**src/rtl/instr_mem_arbiter_pkg.sv**
```systemverilog
`default_nettype none
// ============================================================================
// instr_mem_arbiter_pkg : sizing, NOP word, FSM encoding, boot program image
// Revision: 1.0
// ============================================================================
package instr_mem_arbiter_pkg;

   localparam int DEPTH  = 128;
   localparam int ADDR_W = 7;

   localparam logic [31:0] NOP = 32'h0000_0000;

   localparam logic [1:0] ST_RUN    = 2'd0;
   localparam logic [1:0] ST_DRAIN  = 2'd1;
   localparam logic [1:0] ST_LOAD   = 2'd2;
   localparam logic [1:0] ST_FINISH = 2'd3;

   // Boot image: word 1 is the fixed reset-vector target, the rest are tagged MOVs.
   function automatic logic [31:0] default_word(input int idx);
      logic [31:0] w;
      if (idx == 1) w = 32'hE002_0191;
      else          w = 32'hE1A0_0000 | 32'(idx);
      return w;
   endfunction

endpackage
`default_nettype wire

```
**src/rtl/instr_ram.sv**
```systemverilog
`default_nettype none
// ============================================================================
// instr_ram : instruction storage, one synchronous write, one async read port
// Revision: 1.0
// ============================================================================
module instr_ram #(
   parameter int DEPTH  = instr_mem_arbiter_pkg::DEPTH,
   parameter int ADDR_W = instr_mem_arbiter_pkg::ADDR_W
) (
   input  logic              clk,
   input  logic              we,
   input  logic [ADDR_W-1:0] waddr,
   input  logic [31:0]       wdata,
   input  logic [ADDR_W-1:0] raddr,
   output logic [31:0]       rdata
);
   import instr_mem_arbiter_pkg::*;

   logic [31:0] words [DEPTH];

   // Per-word registers so each can carry its boot-image value; no reset on contents.
   for (genvar g = 0; g < DEPTH; g++) begin : g_word
      logic [31:0] word = default_word(g);

      always_ff @(posedge clk) begin
         if (we && (waddr == ADDR_W'(g))) begin
            word <= wdata;
         end
      end

      assign words[g] = word;
   end

   assign rdata = words[raddr];

endmodule
`default_nettype wire

```
**src/rtl/instr_mem_arbiter.sv**
```systemverilog
`default_nettype none
// ============================================================================
// instr_mem_arbiter : core fetch port vs. program loader ownership of imem
// Revision: 1.0
// ============================================================================
module instr_mem_arbiter #(
   parameter int DEPTH  = instr_mem_arbiter_pkg::DEPTH,
   parameter int ADDR_W = instr_mem_arbiter_pkg::ADDR_W
) (
   input  logic              CLK,
   input  logic              RESET,
   input  logic [31:0]       PC,
   output logic [31:0]       Instr,
   output logic              StallF,
   output logic              CoreReset,
   input  logic              LoadReq,
   input  logic              LoadValid,
   input  logic [31:0]       LoadData,
   input  logic              LoadLast,
   output logic              LoadReady,
   output logic              LoadDone,
   output logic              LoadErr,
   output logic [ADDR_W:0]   WordCount
);
   import instr_mem_arbiter_pkg::*;

   logic [1:0]        state;
   logic [ADDR_W-1:0] ptr;
   logic [ADDR_W:0]   word_count;
   logic              load_err;
   logic              accept;
   logic              pc_in_range;
   logic [31:0]       ram_rdata;
   logic              unused_pc_bits;

   assign accept = (state == ST_LOAD) && LoadValid;

   always_ff @(posedge CLK or posedge RESET) begin
      if (RESET) begin
         state      <= ST_RUN;
         ptr        <= '0;
         word_count <= '0;
         load_err   <= 1'b0;
      end else begin
         case (state)
            ST_RUN: begin
               if (LoadReq) begin
                  state      <= ST_DRAIN;
                  ptr        <= '0;
                  word_count <= '0;
                  load_err   <= 1'b0;
               end
            end
            ST_DRAIN: begin
               state <= ST_LOAD;
            end
            ST_LOAD: begin
               if (accept) begin
                  ptr        <= ptr + 1'b1;
                  word_count <= word_count + 1'b1;
                  if (LoadLast) begin
                     state <= ST_FINISH;
                  end else if (ptr == ADDR_W'(DEPTH - 1)) begin
                     // Last slot filled without LoadLast: flag overflow, stop writing.
                     load_err <= 1'b1;
                     state    <= ST_FINISH;
                  end
               end
            end
            default: begin
               state <= ST_RUN;
            end
         endcase
      end
   end

   instr_ram #(
      .DEPTH  (DEPTH),
      .ADDR_W (ADDR_W)
   ) u_instr_ram (
      .clk   (CLK),
      .we    (accept),
      .waddr (ptr),
      .wdata (LoadData),
      .raddr (PC[ADDR_W+1:2]),
      .rdata (ram_rdata)
   );

   assign pc_in_range    = (PC[31:ADDR_W+2] == '0);
   assign unused_pc_bits = ^PC[1:0];

   assign Instr     = ((state == ST_RUN) && pc_in_range) ? ram_rdata : NOP;
   assign StallF    = (state != ST_RUN);
   assign LoadReady = (state == ST_LOAD);
   assign LoadDone  = (state == ST_FINISH);
   assign CoreReset = (state == ST_FINISH);
   assign LoadErr   = load_err;
   assign WordCount = word_count;

endmodule
`default_nettype wire

```
**config.mk**
```make
export PLATFORM = ihp-sg13g2
export DESIGN_NAME = instr_mem_arbiter
export DESIGN_NICKNAME = d
export VERILOG_FILES = /design/src/rtl/instr_mem_arbiter_pkg.sv /design/src/rtl/instr_ram.sv /design/src/rtl/instr_mem_arbiter.sv
export SDC_FILE = /design/constraint.sdc
export NUM_CORES = 2
export LEC_CHECK = 0
export BUFFER_PORTS_ARGS = -buffer_cell sg13g2_buf_2
export CAP_MARGIN = 20
export CORE_MARGIN = 20
export CORE_UTILIZATION = 40
export CTS_CLUSTER_SIZE = 7
export DETAILED_ROUTE_END_ITERATION = 8
export MAX_ROUTING_LAYER = Metal4
export PLACE_DENSITY_LB_ADDON = 0.3
export SETUP_SLACK_MARGIN = 0.1
export SYNTH_ARGS = -nofsm -noshare
export SYNTH_HDL_FRONTEND = slang
export SYNTH_SLANG_ARGS = --single-unit
```
**constraint.sdc**
```tcl
create_clock -name CLK -period 1.6 [get_ports CLK]
set_input_delay 0.08 -clock CLK [delete_from_list [all_inputs] [get_ports CLK]]
set_output_delay 0.08 -clock CLK [all_outputs]
set_load 0.005 [all_outputs]
```
==> flow_summary.yaml <==
floorplanning:
  floorplan.tapcells: 0
  design.die.area_mm2: 0.962
  rows: 248
  number_of_top_level_pins: 114
  floorplan.core_area_mm2: 0.881
  die_h_um: 981
  effective_utilization_at_floorplan: 0.402
  dieWidth_um: 981
worst_setup_path:
  ff2ff_setup_slack_ps: -230
  path_depth: 20
  worst_path_most_repeated_cell: "sg13g2_buf_8"
  worst_ep_required_time_ps: 1520
  crit_path_cell_trace: "nor2_2, nand4_1, buf_4, buf_8, buf_8, buf_8, buf_8, buf_8, buf_8, buf_8, buf_8, buf_8, nor3_2, buf_8, buf_8, nand4_1, buf_4, o21ai_1, buf_4, buf_8"
  crit_path_end: "Instr[6]"
  cp_slowest_cell: "sg13g2_o21ai_1"
  critical_path_buf_inv_count: 15
  critical_path.top_delay_family: "buffers and inverters"
  cp-end-kind: "output pin"
  critical_path.reg2reg.endpoint: "u_instr_ram.g_word[90].word[7]"
  criticalPathCategory: "flip-flop to output pin"
  worstReg2RegStart: "state[0]"
  critical-path-max-stage-delay_ps: 480
  critPathLaunch: "state[0]"
  worstSetupStartpointType: "flip-flop"
  ff2ff_path_depth: 14
  crit_arrival_ps: 3130
  highest_fanout_seen_on_the_critical_path: 3
global_routing:
  globalRoute.totalOverflow: 0
  maximum_number_of_pins_on_one_net_before_global_route_repair: 17
  grt_first_pass_wirelength_mm: 1220
  global_router_s_overall_resource_usage: 0.159
  number_of_global_route_vias_before_repair: 129026
  grt_antenna_before_repair: 36
clock_network:
  h-tree-depth: 7
  ctsLongestPathBuffers: 5
  clk_latency_ps: 580
  tritoncts: "built"
  cts-buffers-inserted: 785
  clockRootBuffer: "sg13g2_buf_16"
  cts_sinks: 4114
  clk_pin_slew_worst_paths_ps: 30
finish:
  drive_above_1_share: 0.164
  area.sequential_mm2: 0.202
  multi_input_gate_area_mm2: 0.130
  finalNetCount: 19279
  area_growth_pct: 28.3
  fill_cells: 44540
  post_layout_nonfiller_instances: 19291
  final_core_util: 0.515
sta:
  timing.final.ws_setup_ps: -1610
  timing.final.crit_period_ps: 3210
  setup_total_negative_slack_ps: -322650
  drv_fanout: 9
  final.period_utilization: 2.01
  slew-limit-headroom: 0.647
  finalSetupViolations: 3818
  clock-skew-final_ps: 31.0
  timing.fmax_ghz: 0.311
  holdWs_ps: 250
  grt_setup_unrepaired: "yes"
  final-max-slew-violation-count: 0
  hold_violations: 0
  worstMarginPinSlew_ps: 885
synth:
  netlist_top_cells_area: "sg13g2_dfrbpq_1, sg13g2_mux2_1, sg13g2_mux4_1"
  synth_sequential_area_ratio: 0.569
  synth_seq_cells: 4114
  netlist.area_leader.share: 0.569
  ys_dominant_reg_cell: "sg13g2_dfrbpq_1"
  synth_warnings: 1
  synth_cell_type_count: 39
  synthesis.instances: 12189
  synth_largest_area_cell: "sg13g2_dfrbpq_1"
  mapped_cell_area_mm2: 0.354
  synth_area_per_cell_um2: 29.0
drt:
  route.detailed.wl_per_inst_um: 46.3
  remaining_drc_errors: 0
  metal4WireLength_mm: 25.8
  drt_pre_antenna_iters: 5
  dr_total_vias: 119345
  via_per_inst: 6.19
  drt-metal2-wl_mm: 434
  final_ant_viol_nets: 0
  drtIter0Drc: 6177
  dr_wl_metal3_mm: 433
  detail_route.wirelength_mm: 893
outcome:
  outcome: "finished with violations"
  violations: "max-fanout violations, negative setup slack"
power_and_ir_drop:
  power.share.clock: 0.413
  worst_ir_drop_vdd_mv: 16.9
  power.switching_fraction: 0.161
  net_switching_uw: 43300
  share_of_power_burned_in_registers: 0.533
  power.combinational.fraction: 0.054
  p_leak_uw: 30.7
  internal_power_uw: 226000
  power_density_mw_per_mm2: 593
placement:
  post-place-ws_ps: -2230
  globalplace.congestion: 0.626
  dp.final_hpwl_mm: 695
  dpl.cell_count: 18252
  io_buffer_count: 111
job:
  max_cap_violations: 0
worst_hold_path:
  worst_hold_path_type: "input port to flip-flop"
==> routing by layer <==
layer,GRT usage,part of all wire,vias to the layer above
Metal5,-,0,-
Metal4,0.00358,0.029,0
Metal3,0.207,0.48,2243
Metal2,0.258,0.49,57515
Metal1,-,-,59587
==> registers in the layout, indices dropped and copies added, names as in the netlist <==
name	cells
WordCount	8
LoadErr	1
state	2
ptr	7
u_instr_ram.g_word.word	4096
==> cells in the final DEF, fill, tap and decap left out, types with 78 or more instances in the layout <==
master              n
sg13g2_buf_2      634
sg13g2_nand2b_1   105
sg13g2_nand2_1    163
sg13g2_a221oi_1    78
sg13g2_mux4_1    1048
sg13g2_buf_4      470
sg13g2_nor2_1     108
sg13g2_tiehi     4096
sg13g2_o21ai_1    123
sg13g2_buf_16    1116
sg13g2_mux2_1    4264
sg13g2_buf_8      799
sg13g2_a22oi_1    161
sg13g2_nand2_2     84
sg13g2_buf_1     1379
sg13g2_a21oi_1     99
sg13g2_dfrbpq_1  4105
==> synth_stat cells, drive strengths merged, types with 69 or more instances <==
cell and count:
a21oi 106, nand2 247, a22oi 161, dfrbpq 4114
nand2b 105, o21ai 123, a221oi 78, mux2 4267
buf 1465, nor2 122, mux4 1048, nand3 69
==> worst min-delay path by stage <==
stage	start	end	slack (ps)	cells past startpoint
3_5_place_dp	u_instr_ram.g_word[30].word[14]	u_instr_ram.g_word[30].word[14]	310	1
5_1_grt	LoadData[17]	u_instr_ram.g_word[64].word[17]	30	4
6_report	LoadData[17]	u_instr_ram.g_word[66].word[17]	250	4
3_3_place_gp	u_instr_ram.g_word[16].word[5]	u_instr_ram.g_word[16].word[5]	310	1
4_1_cts	LoadData[23]	u_instr_ram.g_word[24].word[23]	10	4
2_1_floorplan	LoadLast	state[0]	200	2
==> worst reg2reg max path, stage delays in order (launching register included) <==
cell and delay [ps]:
sg13g2_dfrbpq_2 180, sg13g2_buf_1 80, sg13g2_buf_8 80, sg13g2_nor2b_2 50
sg13g2_and2_2 210, sg13g2_nand2_2 130, sg13g2_buf_8 120, sg13g2_nor2_2 160
sg13g2_buf_8 140, sg13g2_nand2_2 80, sg13g2_buf_1 100, sg13g2_buf_8 90
sg13g2_buf_16 80, sg13g2_buf_1 90, sg13g2_mux2_1 130
==> logic make-up after synthesis <==
logic type / synth area share
mux: 0.332
flops: 0.569
buf+inv: 0.0651
simple gates: 0.0190
compound gates: 0.0145
xor+xnor: 0.000574
other cells: 0.0000205
==> repair_timing <==
action                                  CTS  global route
resized for setup                       281           171
pin swaps                                52            22
setup buffers                            61            70
setup endpoints to repair              4132          4146
endpoints found under the hold margin  1342             0
hold buffers                             43             0
==> cell type report <==
| type | instances | area share |
|---|---|---|
| tie | 4096 | 0.0655 |
| clock inverter | 1 | 0.0000160 |
| antenna | 30 | 0.000360 |
| multi-input combinational | 6581 | 0.286 |
| clock buffer | 837 | 0.0836 |
| sequential | 4114 | 0.444 |
| inverter | 28 | 0.000356 |
| timing repair buffer | 3604 | 0.121 |
==> power by group through the flow <==
stage	logic [µW]	registers [µW]	clock network, µW
finish	14500	143000	111000
global route	15400	144000	115000
CTS	14100	143000	111000
detailed placement	13900	144000	0
global placement	13900	144000	0
floorplan	8590	144000	0
==> through the flow <==
step	power, µW	area, µm²
finish	269000	454000
global route	274000	454000
CTS	269000	452000
detailed placement	158000	410000
global placement	158000	410000
floorplan	153000	384000
Note: power is estimated with default switching activity, not from simulation.
